File: src/rtl/arbiter_drr.sv
// Deficit round-robin scheduler: one burst resource shared by P_REQUESTER_NUM
// requesters, each credited P_QUANTUM[i] beats per round, grant held for the whole burst.

module arbiter_drr_lane #(
    parameter int P_DEFICIT_W = 10
) (
    input  logic                   clk,
    input  logic                   rst_n,
    input  logic                   upd,
    input  logic [P_DEFICIT_W-1:0] d_nxt,
    input  logic                   vis_nxt,
    output logic [P_DEFICIT_W-1:0] deficit,
    output logic                   visited
);
    always_ff @(posedge clk) begin
        if (!rst_n) begin
            deficit <= '0;
            visited <= 1'b0;
        end else if (upd) begin
            deficit <= d_nxt;
            visited <= vis_nxt;
        end
    end
endmodule

module arbiter_drr #(
    parameter int P_REQUESTER_NUM = 4,
    parameter int P_LEN_W         = 8,
    parameter int P_DEFICIT_W     = 10,
    parameter int P_QUANTUM [P_REQUESTER_NUM] = '{8, 4, 4, 2}
) (
    input  logic                               clk,
    input  logic                               rst_n,
    input  logic [P_REQUESTER_NUM-1:0]         request,
    input  logic [P_REQUESTER_NUM*P_LEN_W-1:0] req_len,
    output logic [P_REQUESTER_NUM-1:0]         grant_valid,
    input  logic                               grant_ready,
    input  logic                               beat_done,
    output logic                               busy
);
    localparam int PTR_W = (P_REQUESTER_NUM > 1) ? $clog2(P_REQUESTER_NUM) : 1;
    localparam logic [P_DEFICIT_W-1:0] D_MAX = '1;

    typedef enum logic [1:0] {SCAN, GRANT, XFER} state_t;

    state_t                                      state, state_nxt;
    logic [PTR_W-1:0]                            ptr, ptr_nxt, ptr_inc;
    logic [P_LEN_W-1:0]                          cnt, cnt_nxt;
    logic [P_REQUESTER_NUM-1:0]                  gv_nxt;
    logic [P_REQUESTER_NUM-1:0][P_LEN_W-1:0]     len_arr;
    logic [P_REQUESTER_NUM-1:0][P_DEFICIT_W-1:0] q_tab;
    logic [P_REQUESTER_NUM-1:0][P_DEFICIT_W-1:0] deficit;
    logic [P_REQUESTER_NUM-1:0]                  visited;
    logic [P_REQUESTER_NUM-1:0]                  upd;
    logic [P_DEFICIT_W-1:0]                      d_wr, d_cur, dv, len_ext;
    logic [P_DEFICIT_W:0]                        d_sum;
    logic [P_LEN_W-1:0]                          len_eff;
    logic                                        vis_wr;

    assign len_arr = req_len;

    for (genvar g = 0; g < P_REQUESTER_NUM; g++) begin : g_lane
        assign q_tab[g] = P_DEFICIT_W'(P_QUANTUM[g]);
        arbiter_drr_lane #(.P_DEFICIT_W(P_DEFICIT_W)) u_lane (
            .clk     (clk),
            .rst_n   (rst_n),
            .upd     (upd[g]),
            .d_nxt   (d_wr),
            .vis_nxt (vis_wr),
            .deficit (deficit[g]),
            .visited (visited[g])
        );
    end

    // A zero-length request is served as a single beat.
    assign len_eff = (len_arr[ptr] == '0) ? P_LEN_W'(1) : len_arr[ptr];
    assign len_ext = P_DEFICIT_W'(len_eff);
    assign ptr_inc = (ptr == PTR_W'(P_REQUESTER_NUM - 1)) ? '0 : ptr + PTR_W'(1);
    assign d_cur   = deficit[ptr];
    assign d_sum   = {1'b0, d_cur} + {1'b0, q_tab[ptr]};
    // Quantum is credited once per visit; a revisit after a burst reuses the remainder.
    assign dv      = visited[ptr] ? d_cur
                   : (d_sum[P_DEFICIT_W] ? D_MAX : d_sum[P_DEFICIT_W-1:0]);

    always_comb begin
        state_nxt = state;
        ptr_nxt   = ptr;
        cnt_nxt   = cnt;
        gv_nxt    = grant_valid;
        upd       = '0;
        d_wr      = dv;
        vis_wr    = 1'b0;
        case (state)
            SCAN: begin
                if (|request) begin
                    upd[ptr] = 1'b1;
                    if (request[ptr] && dv >= len_ext) begin
                        d_wr        = dv - len_ext;
                        vis_wr      = 1'b1;
                        gv_nxt      = '0;
                        gv_nxt[ptr] = 1'b1;
                        cnt_nxt     = len_eff;
                        state_nxt   = GRANT;
                    end else begin
                        d_wr    = request[ptr] ? dv : '0;
                        ptr_nxt = ptr_inc;
                    end
                end
            end
            GRANT: begin
                if (grant_ready) begin
                    state_nxt = XFER;
                end else if (!request[ptr]) begin
                    gv_nxt    = '0;
                    upd[ptr]  = 1'b1;
                    d_wr      = '0;
                    ptr_nxt   = ptr_inc;
                    state_nxt = SCAN;
                end
            end
            XFER: begin
                if (beat_done) begin
                    cnt_nxt = cnt - P_LEN_W'(1);
                    if (cnt == P_LEN_W'(1)) begin
                        gv_nxt    = '0;
                        state_nxt = SCAN;
                    end
                end
            end
            default: state_nxt = SCAN;
        endcase
    end

    always_ff @(posedge clk) begin
        if (!rst_n) begin
            state       <= SCAN;
            ptr         <= '0;
            cnt         <= '0;
            grant_valid <= '0;
            busy        <= 1'b0;
        end else begin
            state       <= state_nxt;
            ptr         <= ptr_nxt;
            cnt         <= cnt_nxt;
            grant_valid <= gv_nxt;
            busy        <= (state_nxt != SCAN);
        end
    end
endmodule

File: config.mk
export PLATFORM = asap7
export DESIGN_NAME = arbiter_drr
export DESIGN_NICKNAME = d
export VERILOG_FILES = /design/src/rtl/arbiter_drr.sv
export SDC_FILE = /design/constraint.sdc
export NUM_CORES = 1
export LEC_CHECK = 0
export ABC_CLOCK_PERIOD_IN_PS = 2090
export BUFFER_PORTS_ARGS = -buffer_cell BUFx2_ASAP7_75t_R
export CORE_MARGIN = 1
export CORE_UTILIZATION = 45
export CORNER = TC
export DETAILED_ROUTE_END_ITERATION = 10
export PLACE_DENSITY = 0.71
export SETUP_SLACK_MARGIN = 2.0
export SYNTH_ARGS = -nofsm -noshare
export SYNTH_HDL_FRONTEND = slang
export SYNTH_SLANG_ARGS = --single-unit
File: constraint.sdc
# times in ps, capacitances in fF
create_clock -name clk -period 2090 [get_ports clk]
set_input_delay 418 -clock clk [delete_from_list [all_inputs] [get_ports clk]]
set_output_delay 418 -clock clk [all_outputs]
set_load 2 [all_outputs]
Word level (Yosys, flattened, before mapping)

Index checks and enable logic that the tools add are counted.
W data, S select, Z words.

Mux-type cells: 51
Reductions and logical operators: 12
$add $sub $neg: 4
Equal/unequal tests: 11
Order comparisons: 3

Operators with widths:

| kind                  | count |
|---|---|
| $mux W10              | 8 |
| $bmux W10 S2          | 2 |
| $mux W8               | 5 |
| $mux W4               | 9 |
| $mux W2               | 11 |
| $pmux W10 S2          | 1 |
| $bmux W8 S2           | 1 |
| $pmux W8 S2           | 1 |
| $ne A2 B2 Y1 const B  | 7 |
| $pmux W4 S3           | 1 |
| $add A10 B10 Y11      | 1 |
| $ge A10 B8 Y1         | 1 |
| $sub A10 B8 Y10       | 1 |
| $eq A8 B1 Y1 const B  | 1 |
| $logic_not A8 Y1      | 1 |
| $pmux W4 S2           | 1 |
| $sub A8 B1 Y8 const B | 1 |
| $reduce_and A7 Y1     | 1 |
| $mux W1               | 6 |
| $pmux W2 S3           | 1 |
| $reduce_bool A2 Y1    | 3 |
| $reduce_and A5 Y1     | 1 |
| $bmux W1 S2           | 2 |
| $eq A2 B2 Y1 const B  | 2 |
| 11 further kinds      | 12 |

Word-level logic and storage cells: 94
Flip-flop bits (word level): 61

Depth between registers and ports, before layout

Gate-level depths: netlist of run 1.

Depth after elaboration: 11
Gate-level depth with buffers: 21
Gate-level depth less buffers: 17

Cells and area by module

From an unflattened synthesis of run 1, not the netlist that was laid out.

Cells, all modules: 679
Area, all modules: 77.114 µm²

Modules (own cells, without submodules):

| module           | instances | area each (µm²) | cells each |
|---|---|---|---|
| arbiter_drr      | 1         | 48.712          | 447 |
| arbiter_drr_lane | 4         | 7.100           | 58 |

Worst setup path after synthesis of run 1

Ideal clock, no wire load.

Path kind: input -> register
Start point: input req_len[13]
End point: register g_lane[2].u_lane.deficit[3]
Buffers on the path: 2
Path slack: 1138.6 ps
Arrival: 931.2 ps
Cell stages on the path: 18
Required time: 2069.9 ps
Path through: NAND2x1 -> OA211x2 -> AO21x1 -> BUFx2 -> OA211x2 -> AO221x1 -> AND2x2 -> FAx1 -> OA21x2 -> AO31x2 -> MAJx2 -> OA21x2 -> AO221x2 -> AO221x2 -> BUFx6f -> AND5x1 -> OA21x2 -> OA211x2

Word-level cells in the longest chain between the ends: 9

Ends and longest elaborated chain:

| item                              | line | source |
|---|---|---|
| start: declaration                | 35   | `input logic [P_REQUESTER_NUM*P_LEN_W-1:0] req_len,` |
| $bmux W8 S2 (*)                   | 76   | `assign len_eff = (len_arr[ptr] == '0) ? P_LEN_W'(1) : len_arr[ptr];` |
| $mux W8 (not written as such) (*) | 76   |  |
| $logic_not A8 Y1                  | 76   |  |
| $mux W8 (*)                       | 76   |  |
| $ge A10 B8 Y1                     | 97   | `if (request[ptr] && dv >= len_ext) begin` |
| $logic_and A1 B1 Y1               | 97   |  |
| $mux W10 (*)                      | 97   |  |
| $mux W10 (*)                      | 95   | `if (\|request) begin` |
| $pmux W10 S2 (*)                  | 93   | `case (state)` |
| end signal: assignment            | 20   | `deficit <= d_nxt;` |
| end: declaration                  | 12   | `output logic [P_DEFICIT_W-1:0] deficit,` |

Mark *: on every way between the ends. The rest lies on a longest branch, timed or not. The select of a mux whose other input is x is not followed.
A chain may end at the register's enable or synchronous reset.

Worst setup path in the final report of run 1

Start point: input req_len[13]
End point: register g_lane[0].u_lane.deficit[0]

Word-level cells in the longest chain between the ends: 9

Ends and longest elaborated chain:

| item                              | line |
|---|---|
| $bmux W8 S2 (*)                   | 76 |
| $mux W8 (not written as such) (*) | 76 |
| $logic_not A8 Y1                  | 76 |
| $mux W8 (*)                       | 76 |
| $ge A10 B8 Y1                     | 97 |
| $logic_and A1 B1 Y1               | 97 |
| $mux W10 (*)                      | 97 |
| $mux W10 (*)                      | 95 |
| $pmux W10 S2 (*)                  | 93 |
| end signal: assignment            | 20 |
| end: declaration                  | 12 |

Marked as above.

==> out/metrics.csv, run 1 <==
stage;metric;value;unit
clock_network;holdBufCountCts;0;
min_path;hold_class;reg2reg;
yosys;syn_avg_cell_area;0.122;µm²
global_routing;grt_max_degree;67;
sta;holdWs;67.4;ps
routing;firstDrtPassIters;4;
power;peakVddDrop;1050;µV
setup_path;endpoint_kind;register;
final_layout;drive_above_1_share;38.5;%
setup_path;worstPathMaxFanout;22;
job;maxCapViolCount;0;
yosys;ys_seq_elements;61;
sta;rsz0062_at_grt;false;
clock_network;tritoncts;done;
power;power.density;4100;nW/µm²
global_routing;grtUsageTotal;9.62;%
yosys;synth_top_area_share;24.6;%
clock_network;cts.path.max_buffers;2;
placement;numPortBuffers;44;
floorplan;start_util;46.1;%
clock_network;cts_resized;0;
sta;slew_headroom;31.1;%
power;p_int;169;µW
yosys;ys.flop_type;DFFHQNx1;
yosys;yosys_warnings;1;
clock_network;insertion_delay;64;ps
floorplan;core.rowCount;46;
final_layout;num_antenna_cells;0;
yosys;postSynthCellCount;591;
global_routing;use_m4;2.77;%
global_routing;grt_pass1_wl;2610;µm
global_routing;use_m3;19.4;%
power;p_seq_share;19.1;%
setup_path;crit_chain;BUFx2, NAND2x1, OA211x2, AO21x1, OA211x2, AO221x1, AND2x2, FAx1, OA21x2, AO31x2, MAJx2, OA21x2, AO221x2, AO221x2, AND3x1, AND5x1, OR3x2;
setup_path;startpoint_type;input port;
routing;vias;5772;
sta;finalCriticalPeriod;988;ps
sta;finalCritPeriodShare;47.3;%
floorplan;coreArea;157;µm²
routing;avgViaCountPerCell;8.16;
yosys;netlist_area;72.3;µm²
placement;dp_hpwl;1210;µm
global_routing;grt_overflow;0;
power;switching_power;147;µW
power;comb_power_share;72.1;%
power;p_leak;0.0644;µW
global_routing;grt_busiest_layer;M2;
yosys;yosysSeqAreaShare;24.6;%
power;pwr-share-clk;8.9;%
floorplan;dieHeight;14.7;µm
setup_path;cp.required;2142;ps
routing;route.m3.wl;823;µm
sta;hold_viol;0;
placement;gp_congestion;0.560;
routing;drc;0;
global_routing;grtUsagem2;21.7;%
clock_network;htreeDepth;3;
setup_path;critPathSlowestCell;AO221x2;
setup_path;crit_type;in2reg;
power;sw_frac_of_total;46.4;%
sta;tns;0;ps
yosys;synthTopCellsByArea;DFFHQNx1, AO211x2, OA211x2, NAND2x1, AND2x2;
routing;dr_wl_m4;213;µm
routing;antenna_left;0;
setup_path;cp_data_arrival_time;1040;ps
routing;routed_wl;1670;µm
sta;worst_pin_slew;220;ps
routing;initialDrtViolationCount;214;
sta;max_freq;1010;MHz
clock_network;clk_pin_slew;20;ps
global_routing;grt_pass1_vias;5189;
sta;slew_viol_final;0;
clock_network;numCtsBuffers;9;
routing;post_drt_wl_per_cell;2.36;µm
clock_network;cts_setup_buffers;0;
yosys;synth_cell_types;48;
sta;setup_viol;0;
sta;fin_skew;4.74;ps
routing;m2Wirelength;587;µm
clock_network;root_buffer;BUFx4;
yosys;async_flop_share;0;%
setup_path;max_stage_delay;72;ps
final_layout;synthToLayoutAreaGrowth;6.57;%
clock_network;cts_num_sinks;61;
floorplan;die_x;14.7;µm
status;status;completed;
floorplan;pin_count;45;
final_layout;nets;653;
yosys;yosysTopAreaCell;DFFHQNx1;
yosys;synth_nets;634;
floorplan;dieArea;215;µm²
layout make-up:
class | count | area, µm²
clock buffer | 14 | 1.68
clock inverter | 2 | 0.146
fill | 798 | 79.9
inverter | 64 | 2.81
multi-input combinational | 427 | 48.5
sequential | 61 | 17.8
tap | 92 | 2.68
timing repair buffer | 47 | 3.47
flip-flops by register name, indices dropped and copies added, names as in the netlist:
signal,flops
state,2
g_lane.u_lane.visited,4
g_lane.u_lane.deficit,40
grant_valid,4
ptr,2
busy,1
cnt,8
kinds of logic (layout without fill, tap and decap cells):
| kind of cell | count (synthesis) | after routing | share of synthesized area, % |
|---|---|---|---|
| fa+ha+maj | 5 | 5 | 1.21 |
| compound gates | 196 | 196 | 35.9 |
| simple gates | 214 | 214 | 27.3 |
| xor+xnor | 12 | 12 | 2.68 |
| flops | 61 | 61 | 24.6 |
| buf+inv | 103 | 127 | 8.37 |
power groups by stage:
stage	clock network [µW]	logic [µW]	registers (µW)
CTS	28.1	227	60.2
finish	28.0	228	60.2
floorplan	0	210	59.4
detailed placement	0	226	61.8
global placement	0	224	61.6
global route	29.4	237	60.8
through the flow:
stage | total power, µW | worst slack (ps) | std cells | area [µm²] | utilization, %
final | 316 | 1102 | 707 | 77.1 | 49.1
after global routing | 328 | 1090 | 707 | 77.1 | 49.1
after CTS | 315 | 1109 | 707 | 77.1 | 49.1
after detailed placement | 288 | 1042 | 691 | 75.2 | 47.9
after global placement | 285 | 1054 | 691 | 75.2 | 47.9
after floorplan | 269 | 1139 | 591 | 72.3 | -
layer usage:
metal,up-vias,part of all wire (%)
M4,50,13
M2,3093,35
M3,450,49
M6,0,0
M1,2179,-
M7,-,0
M5,0,2.6
cells in the mapped netlist, drive strengths merged (3+ instances only):
| cell | count |
|---|---|
| AND2 | 48 |
| AND3 | 36 |
| AND4 | 15 |
| AND5 | 4 |
| AO21 | 39 |
| AO211 | 22 |
| AO22 | 3 |
| AO221 | 10 |
| AO32 | 19 |
| AO33 | 4 |
| AOI21 | 11 |
| AOI211 | 9 |
| AOI221 | 3 |
| BUF | 39 |
| DFFHQN | 61 |
| FA | 3 |
| INV | 64 |
| NAND2 | 52 |
| NOR2 | 13 |
| OA21 | 16 |
| OA211 | 42 |
| OA31 | 3 |
| OAI21 | 10 |
| OR2 | 14 |
| OR3 | 23 |
| OR4 | 6 |
| XNOR2 | 11 |
final timing paths:
| path | start | to | slack, ps | depth (start not counted) |
|---|---|---|---|---|
| setup / recovery | req_len[13] | g_lane[0].u_lane.deficit[0]$_SDFFE_PN0P_ | 1102 | 17 |
| hold / removal | grant_valid[0]$_SDFFE_PN0P_ | grant_valid[0]$_SDFFE_PN0P_ | 67 | 2 |
| setup reg to reg | ptr[1]$_SDFFE_PN0P_ | g_lane[0].u_lane.deficit[0]$_SDFFE_PN0P_ | 1150 | 17 |
| hold reg to reg | grant_valid[0]$_SDFFE_PN0P_ | grant_valid[0]$_SDFFE_PN0P_ | 67 | 2 |
critical path, delay by kind of cell:
family	cells	cell delay, ps
AO/OA/AOI/OAI	9	376
AND/OR/NAND/NOR	5	165
adder cells (fa/ha/maj)	2	58
buffers and inverters	1	14
layout by cell type, fill, tap and decap left out, types with 2 or more instances in the layout:
master / instances
AND2x2: 45
AND2x4: 3
AND3x1: 36
AND4x1: 15
AND5x1: 3
AO211x2: 22
AO21x1: 38
AO221x1: 8
AO221x2: 2
AO22x1: 2
AO32x1: 18
AO33x2: 4
AOI211x1: 9
AOI21x1: 11
AOI221x1: 3
BUFx10: 3
BUFx2: 46
BUFx3: 3
BUFx4: 9
DFFHQNx1: 60
FAx1: 3
INVx1: 63
INVx3: 2
MAJx2: 2
NAND2x1: 52
NOR2x1: 13
NOR3x1: 2
OA211x2: 42
OA21x2: 16
OA31x2: 3
OAI21x1: 10
OR2x2: 14
OR3x1: 22
OR4x1: 6
XNOR2x2: 10
Note: power is estimated with default switching activity, not from simulation.
==> inputs of run 2 (changes only) <==
ABC_AREA = 1   (was unset)
ABC_CLOCK_PERIOD_IN_PS = 980   (was 2090)
clock period = 980 ps   (was 2090 ps; I/O delays follow)
==> run 2 against run 1 <==
Effect of this change: non-clock buffer count is the same; core utilization is 0.13 points lower; synthesized cell count up 11%; die area increased by 4.3%; routed wire length shrank 4.6%; via count down 3.4%; register-to-register slack lost 900 ps; area after synthesis grew 4.9%; global-route usage decreased by 0.73 points.
==> out/metrics.csv, run 2 <==
stage;metric;value;unit;change
status;status;completed;;
floorplan;start_util;46.1;%;+0.064 points
placement;dp_hpwl;1230;µm;+1.0%
final_layout;drive_above_1_share;18.8;%;-20 points
sta;fin_skew;5.00;ps;+0.268 ps
routing;post_drt_wl_per_cell;2.02;µm;-14%
setup_path;max_stage_delay;87;ps;+15 ps
setup_path;crit_chain;BUFx3, NOR2x1, INVx1, AOI21x1, NOR2x1, NOR2x1, NAND2x2, NOR2x2, NAND2x2, INVx1, OR3x1, AO21x1, NOR2x1, FAx1, AND2x2, AOI21x1, INVx1, AOI21x1, NOR3x1, OAI21x1, AOI21x1, AND2x2, NOR2x1;;
floorplan;dieArea;225;µm²;+4.3%
setup_path;worst-path-buf-inv;4;;+3
sta;rsz0062_at_grt;false;;
floorplan;die_x;15.0;µm;+2.1%
routing;avgViaCountPerCell;7.10;;-13%
final_layout;synthToLayoutAreaGrowth;6.15;%;
yosys;yosys.area_share.adder;0.807;%;-0.40 points
yosys;yosysMostFrequentCell;NOR2x1;;
yosys;yosysTopAreaCell;DFFHQNx1;;
global_routing;grtUsageTotal;8.89;%;-0.73 points
final_layout;top_register;g_lane.u_lane.deficit;;
global_routing;grt_overflow;0;;unchanged
sta;slew_headroom;58.1;%;+27 points
routing;antenna_left;0;;unchanged
yosys;synth_nets;701;;+11%
yosys;synth_common_cells;NOR2x1, AOI21x1, INVx1;;
setup_path;cp_top_family;simple AND/OR/NAND/NOR gates;;
clock_network;htreeDepth;3;;unchanged
yosys;yosys_warnings;1;;unchanged
final_layout;nets;730;;+12%
sta;finalCritPeriodShare;74.3;%;
yosys;async_flop_share;0;%;unchanged
clock_network;numCtsBuffers;9;;unchanged
sta;max_freq;1370;MHz;
final_layout;final_util;49.0;%;-0.13 points
global_routing;grt_pass1_wl;2570;µm;-1.6%
placement;numPortBuffers;44;;unchanged
setup_path;cp.required;1032;ps;-1110 ps
clock_network;insertion_delay;65;ps;about the same
sta;hold_viol;0;;unchanged
yosys;synth_comb_area_leader;compound AO/OA/AOI/OAI gates;;
yosys;ys_seq_elements;61;;unchanged
placement;dp.cells;770;;+11%
sta;worst_pin_slew;134;ps;-86.2 ps
yosys;syn_avg_cell_area;0.115;µm²;-5.7%
setup_path;critPathSlowestCell;DFFHQNx2;;
yosys;yosysSeqAreaShare;23.4;%;-1.2 points
sta;setup_viol;0;;unchanged
final_layout;num_antenna_cells;0;;unchanged
final_layout;largestRegisters;g_lane.u_lane.deficit x40, cnt x8;;
sta;finalCriticalPeriod;728;ps;
job;maxCapViolCount;0;;unchanged
clock_network;tritoncts;done;;
setup_path;startpoint_type;register;;
yosys;ys.flop_type;DFFHQNx1;;
global_routing;grt_pass1_vias;5360;;+3.3%
setup_path;cp_data_arrival_time;780;ps;-259 ps
yosys;synth_top_area_share;23.4;%;-1.2 points
floorplan;core.rowCount;47;;+2.2%
min_path;hold_class;reg2reg;;
yosys;postSynthCellCount;658;;+11%
setup_path;cp_common_cell;NOR2x1;;
yosys;synthSimpleGateAreaFrac;28.4;%;+1.1 points
placement;gp_congestion;0.570;;+1.8%
final_layout;layout_common_cells;NOR2x1, INVx1, AOI21x1;;
yosys;synthTopCellsByArea;DFFHQNx1, AOI21x1, NOR2x1, OAI21x1, AO21x1;;
sta;slew_viol_final;0;;unchanged
yosys;synth_xor_area_share;2.98;%;+0.30 points
clock_network;clk_pin_slew;22;ps;about the same
clock_network;cts_num_sinks;61;;unchanged
floorplan;pin_count;45;;unchanged
final_layout;largest_reg_flops;40;;unchanged
sta;tns;0;ps;unchanged
final_layout;final_common_cell;NOR2x1;;
clock_network;cts_setup_buffers;0;;unchanged
routing;drc;0;;unchanged
final_layout;stdcell_count;786;;+11%
routing;vias;5578;;-3.4%
clock_network;cts.path.max_buffers;2;;unchanged
clock_network;root_buffer;BUFx4;;
routing;initialDrtViolationCount;106;;-50%
routing;firstDrtPassIters;3;;-1
setup_path;crit_type;reg2reg;;
yosys;netlist_area;75.9;µm²;+4.9%
clock_network;cts_resized;0;;unchanged
routing;routed_wl;1590;µm;-4.6%
clock_network;holdBufCountCts;0;;unchanged
global_routing;grt_max_degree;48;;-28%
floorplan;dieHeight;15.0;µm;+2.1%
yosys;synth_compound_area_share;34.4;%;-1.4 points
floorplan;coreArea;164;µm²;+4.8%
yosys;synth_cell_types;37;;-23%
setup_path;endpoint_kind;register;;
setup_path;worstPathMaxFanout;31;;+41%
## run 2: worst register-to-register path: stages, from the launching register on
cell,delay [ps]
DFFHQNx2,87
BUFx3,68
NOR2x1,54
INVx1,18
AOI21x1,12
NOR2x1,25
NOR2x1,29
NAND2x2,25
NOR2x2,20
NAND2x2,25
INVx1,24
OR3x1,32
AO21x1,33
NOR2x1,19
FAx1,29
AND2x2,33
AOI21x1,16
INVx1,13
AOI21x1,23
NOR3x1,28
OAI21x1,27
AOI21x1,33
AND2x2,34
NOR2x1,11
## run 2: routing by layer
layer / vias up / GRT usage [%] / routed length (µm)
M7: - / 0 / 0
M6: 0 / 0 / 0
M5: 0 / 2.60 / 58
M4: 47 / 1.96 / 115
M3: 253 / 18.4 / 802
M2: 3073 / 20.0 / 614
M1: 2205 / - / -
## run 2: cells by family (layout without fill, tap and decap cells)
kind of cell    after synthesis  after routing
compound gates              236            236
buf+inv                     125            159
simple gates                219            219
fa+ha+maj                     3              3
xor+xnor                     14             14
flops                        61             61
## run 2: area by class of cell
cell class | count | area, µm²
Fill cell | 830 | 83.9
Multi-Input combinational cell | 472 | 50.5
Sequential cell | 61 | 17.8
Inverter | 96 | 4.37
Timing Repair Buffer | 47 | 3.47
Tap cell | 94 | 2.74
Clock buffer | 12 | 1.27
Clock inverter | 4 | 0.365
## run 2: through the flow
stage                     cell area (µm²)  setup WS, ps  hold slack [ps]
after detailed placement             78.9           262             66.5
final                                80.6           252             66.5
after global placement               78.9           278             66.1
after CTS                            80.6           263             66.8
after floorplan                      75.9           372             64.4
after global routing                 80.6           219             68.3
## run 2: path summary, 6_finish.rpt
kind                            cells after the start  slack [ps]                                  endpoint                                      from
worst min register to register                      2          66  g_lane[1].u_lane.deficit[1]$_SDFFE_PN0P_  g_lane[1].u_lane.deficit[1]$_SDFFE_PN0P_
worst max-delay path                               23         252                       cnt[4]$_SDFFE_PN0P_                       ptr[0]$_SDFFE_PN0P_
worst max register to register                     23         252                       cnt[4]$_SDFFE_PN0P_                       ptr[0]$_SDFFE_PN0P_
worst min-delay path                                2          66  g_lane[1].u_lane.deficit[1]$_SDFFE_PN0P_  g_lane[1].u_lane.deficit[1]$_SDFFE_PN0P_
Power of run 2 is left out: the tool's default activity adds up to more than one toggle a clock period on the data nets, which glitch-free logic cannot reach.
==> inputs of run 3 (changes only) <==
ABC_CLOCK_PERIOD_IN_PS = 750   (was 980)
clock period = 750 ps   (was 980 ps; I/O delays follow)
==> run 3 against run 2 <==
Effect of this change: routed wire length rose by 0.44%; critical path type unchanged; non-clock buffer count unchanged; cell count shrank 0.13%; design area rose by 0.14%.
==> out/metrics.csv, run 3 (synthesized netlist as in run 2, its figures left out) <==
stage;metric;value;unit;change
setup_path;cp_data_arrival_time;733;ps;-47 ps
placement;numPortBuffers;44;;unchanged
final_layout;ff_latch_area;17.8;µm²;unchanged
setup_path;reg2regPathDepth;23;;unchanged
final_layout;num_antenna_cells;0;;unchanged
clock_network;insertion_delay;63;ps;-2 ps
routing;post_drt_wl_per_cell;2.03;µm;+0.57%
setup_path;cp.required;806;ps;-226 ps
sta;finalCritPeriodShare;90.3;%;+16 points
routing;firstDrtPassIters;4;;+1
routing;routed_wl;1600;µm;+0.44%
routing;drc;0;;unchanged
setup_path;endpoint_kind;register;;
sta;hold_viol;0;;unchanged
final_layout;fill_cells;871;;+4.9%
clock_network;cts_setup_buffers;0;;unchanged
final_layout;multi_input_area;50.5;µm²;unchanged
floorplan;core.rowCount;47;;unchanged
setup_path;cp_top_family;simple AND/OR/NAND/NOR gates;;
sta;worst_pin_slew;139;ps;+5.09 ps
final_layout;layout_common_cells;NOR2x1, INVx1, AOI21x1;;
final_layout;final_common_cell;NOR2x1;;
final_layout;largest_reg_flops;40;;unchanged
final_layout;largestRegisters;g_lane.u_lane.deficit x40, cnt x8;;
setup_path;r2r_slack;73;ps;-179 ps
global_routing;grt_pass1_wl;2590;µm;+1.1%
sta;fin_skew;4.74;ps;-0.268 ps
global_routing;grt_overflow;0;;unchanged
setup_path;worst-path-buf-inv;4;;unchanged
clock_network;numCtsBuffers;9;;unchanged
clock_network;root_buffer;BUFx4;;
floorplan;dieHeight;15.0;µm;unchanged
setup_path;worstPathMaxFanout;39;;+26%
floorplan;pin_count;45;;unchanged
global_routing;grt_max_degree;49;;+2.1%
clock_network;holdBufCountCts;0;;unchanged
sta;tns;0;ps;unchanged
final_layout;nets;730;;unchanged
global_routing;grt_pass1_vias;5375;;+0.28%
global_routing;grtUsageTotal;9.01;%;+0.12 points
min_path;holdPathEnd;g_lane[2].u_lane.deficit[0]$_SDFFE_PN0P_;;
setup_path;r2r-end;g_lane[1].u_lane.deficit[8]$_SDFFE_PN0P_;;
sta;max_freq;1480;MHz;+7.5%
min_path;hold_class;reg2reg;;
setup_path;crit_type;reg2reg;;
sta;finalCriticalPeriod;677;ps;-51.0 ps
setup_path;cp_common_cell;NAND2x2;;
final_layout;synthToLayoutAreaGrowth;6.30;%;
clock_network;cts_num_sinks;61;;unchanged
status;status;completed;;
clock_network;tritoncts;done;;
final_layout;top_register;g_lane.u_lane.deficit;;
setup_path;max_stage_delay;66;ps;-21 ps
sta;slew_headroom;56.5;%;-1.6 points
setup_path;crit_chain;BUFx6f, NOR2x1, INVx1, AOI21x1, NOR2x1, NOR2x1, NAND2x2, NOR2x2, NAND2x2, INVx1, OR3x1, AO21x1, NOR2x1, FAx1, AND2x2, AOI21x1, OAI21x1, NAND3x2, NAND2x2, NAND2x2, INVx5, NAND2x2, AOI21x1;;
sta;setup_viol;0;;unchanged
floorplan;start_util;46.1;%;unchanged
final_layout;drive_above_1_share;18.7;%;-0.12 points
clock_network;clk_pin_slew;23;ps;about the same
setup_path;r2r-start;ptr[0]$_SDFFE_PN0P_;;
sta;rsz0062_at_grt;false;;
setup_path;critPathSlowestCell;DFFHQNx2;;
placement;place_area;79.0;µm²;about the same
routing;vias;5534;;-0.79%
clock_network;htreeDepth;3;;unchanged
placement;dp_hpwl;1220;µm;-0.27%
routing;initialDrtViolationCount;96;;-9.4%
floorplan;dieArea;225;µm²;unchanged
setup_path;startpoint_type;register;;
floorplan;coreArea;164;µm²;unchanged
clock_network;cts.path.max_buffers;2;;unchanged
min_path;worstHoldStart;g_lane[2].u_lane.deficit[0]$_SDFFE_PN0P_;;
sta;slew_viol_final;0;;unchanged
routing;avgViaCountPerCell;7.05;;-0.66%
job;maxCapViolCount;0;;unchanged
min_path;hold_depth;2;;unchanged
final_layout;fin_area;80.7;µm²;+0.14%
floorplan;die_x;15.0;µm;unchanged
placement;gp_congestion;0.554;;-2.9%
clock_network;cts_resized;0;;unchanged
routing;antenna_left;0;;unchanged
run 3: cell count changes in the layout (fill, tap and decap cells not counted), sizes merged:
cell and delta:
BUF +1, INV -2
run 3: metrics by stage:
step / util [%] / std cells / hold slack [ps] / setup WS (ps)
6_report: 49.1 / 785 / 67.3 / 72.6
5_1_grt: 49.1 / 785 / 68.6 / 55.0
4_1_cts: 49.1 / 785 / 66.8 / 89.7
3_5_place_dp: 48.0 / 770 / 66.5 / 91.4
3_3_place_gp: 48.0 / 770 / 65.7 / 99.4
2_1_floorplan: - / 658 / 64.4 / 149
run 3: worst reg2reg max path, stage by stage (launching register included):
cell and delay (ps):
DFFHQNx2 66, BUFx6f 43, NOR2x1 48, INVx1 17, AOI21x1 12, NOR2x1 25, NOR2x1 29, NAND2x2 25
NOR2x2 20, NAND2x2 25, INVx1 24, OR3x1 31, AO21x1 32, NOR2x1 19, FAx1 29, AND2x2 33
AOI21x1 17, OAI21x1 18, NAND3x2 25, NAND2x2 28, NAND2x2 40, INVx5 24, NAND2x2 27, AOI21x1 13
run 3: final cells by class:
cell class | instances | share of cell area [%]
Multi-Input combinational cell | 472 | 62.6
Sequential cell | 61 | 22.1
Inverter | 96 | 5.42
Timing Repair Buffer | 47 | 4.37
Tap cell | 94 | 3.40
Clock buffer | 13 | 1.88
Clock inverter | 2 | 0.217
run 3: worst max path at each step:
stage	start	to	slack [ps]	cells past startpoint
6_report	ptr[0]$_SDFFE_PN0P_	g_lane[1].u_lane.deficit[8]$_SDFFE_PN0P_	73	23
5_1_grt	ptr[0]$_SDFFE_PN0P_	g_lane[0].u_lane.deficit[3]$_SDFFE_PN0P_	55	23
4_1_cts	ptr[1]$_SDFFE_PN0P_	g_lane[1].u_lane.deficit[6]$_SDFFE_PN0P_	90	20
3_5_place_dp	ptr[1]$_SDFFE_PN0P_	g_lane[0].u_lane.deficit[6]$_SDFFE_PN0P_	91	20
3_3_place_gp	ptr[1]$_SDFFE_PN0P_	g_lane[0].u_lane.deficit[8]$_SDFFE_PN0P_	99	20
2_1_floorplan	ptr[0]$_SDFFE_PN0P_	cnt[4]$_SDFFE_PN0P_	149	23
run 3: metal layers:
metal  track usage [%]  routed length, µm  part of all wire [%]  vias to the layer above
M1                   -                  -                     -                     2204
M5                2.54                 49                   3.1                        0
M4                2.18                129                   8.1                       43
M3                18.8                813                    51                      273
M6                   0                  0                     0                        0
M2                20.0                606                    38                     3014
M7                   0                  0                     0                        -
Power of run 3 is left out for the same reason.
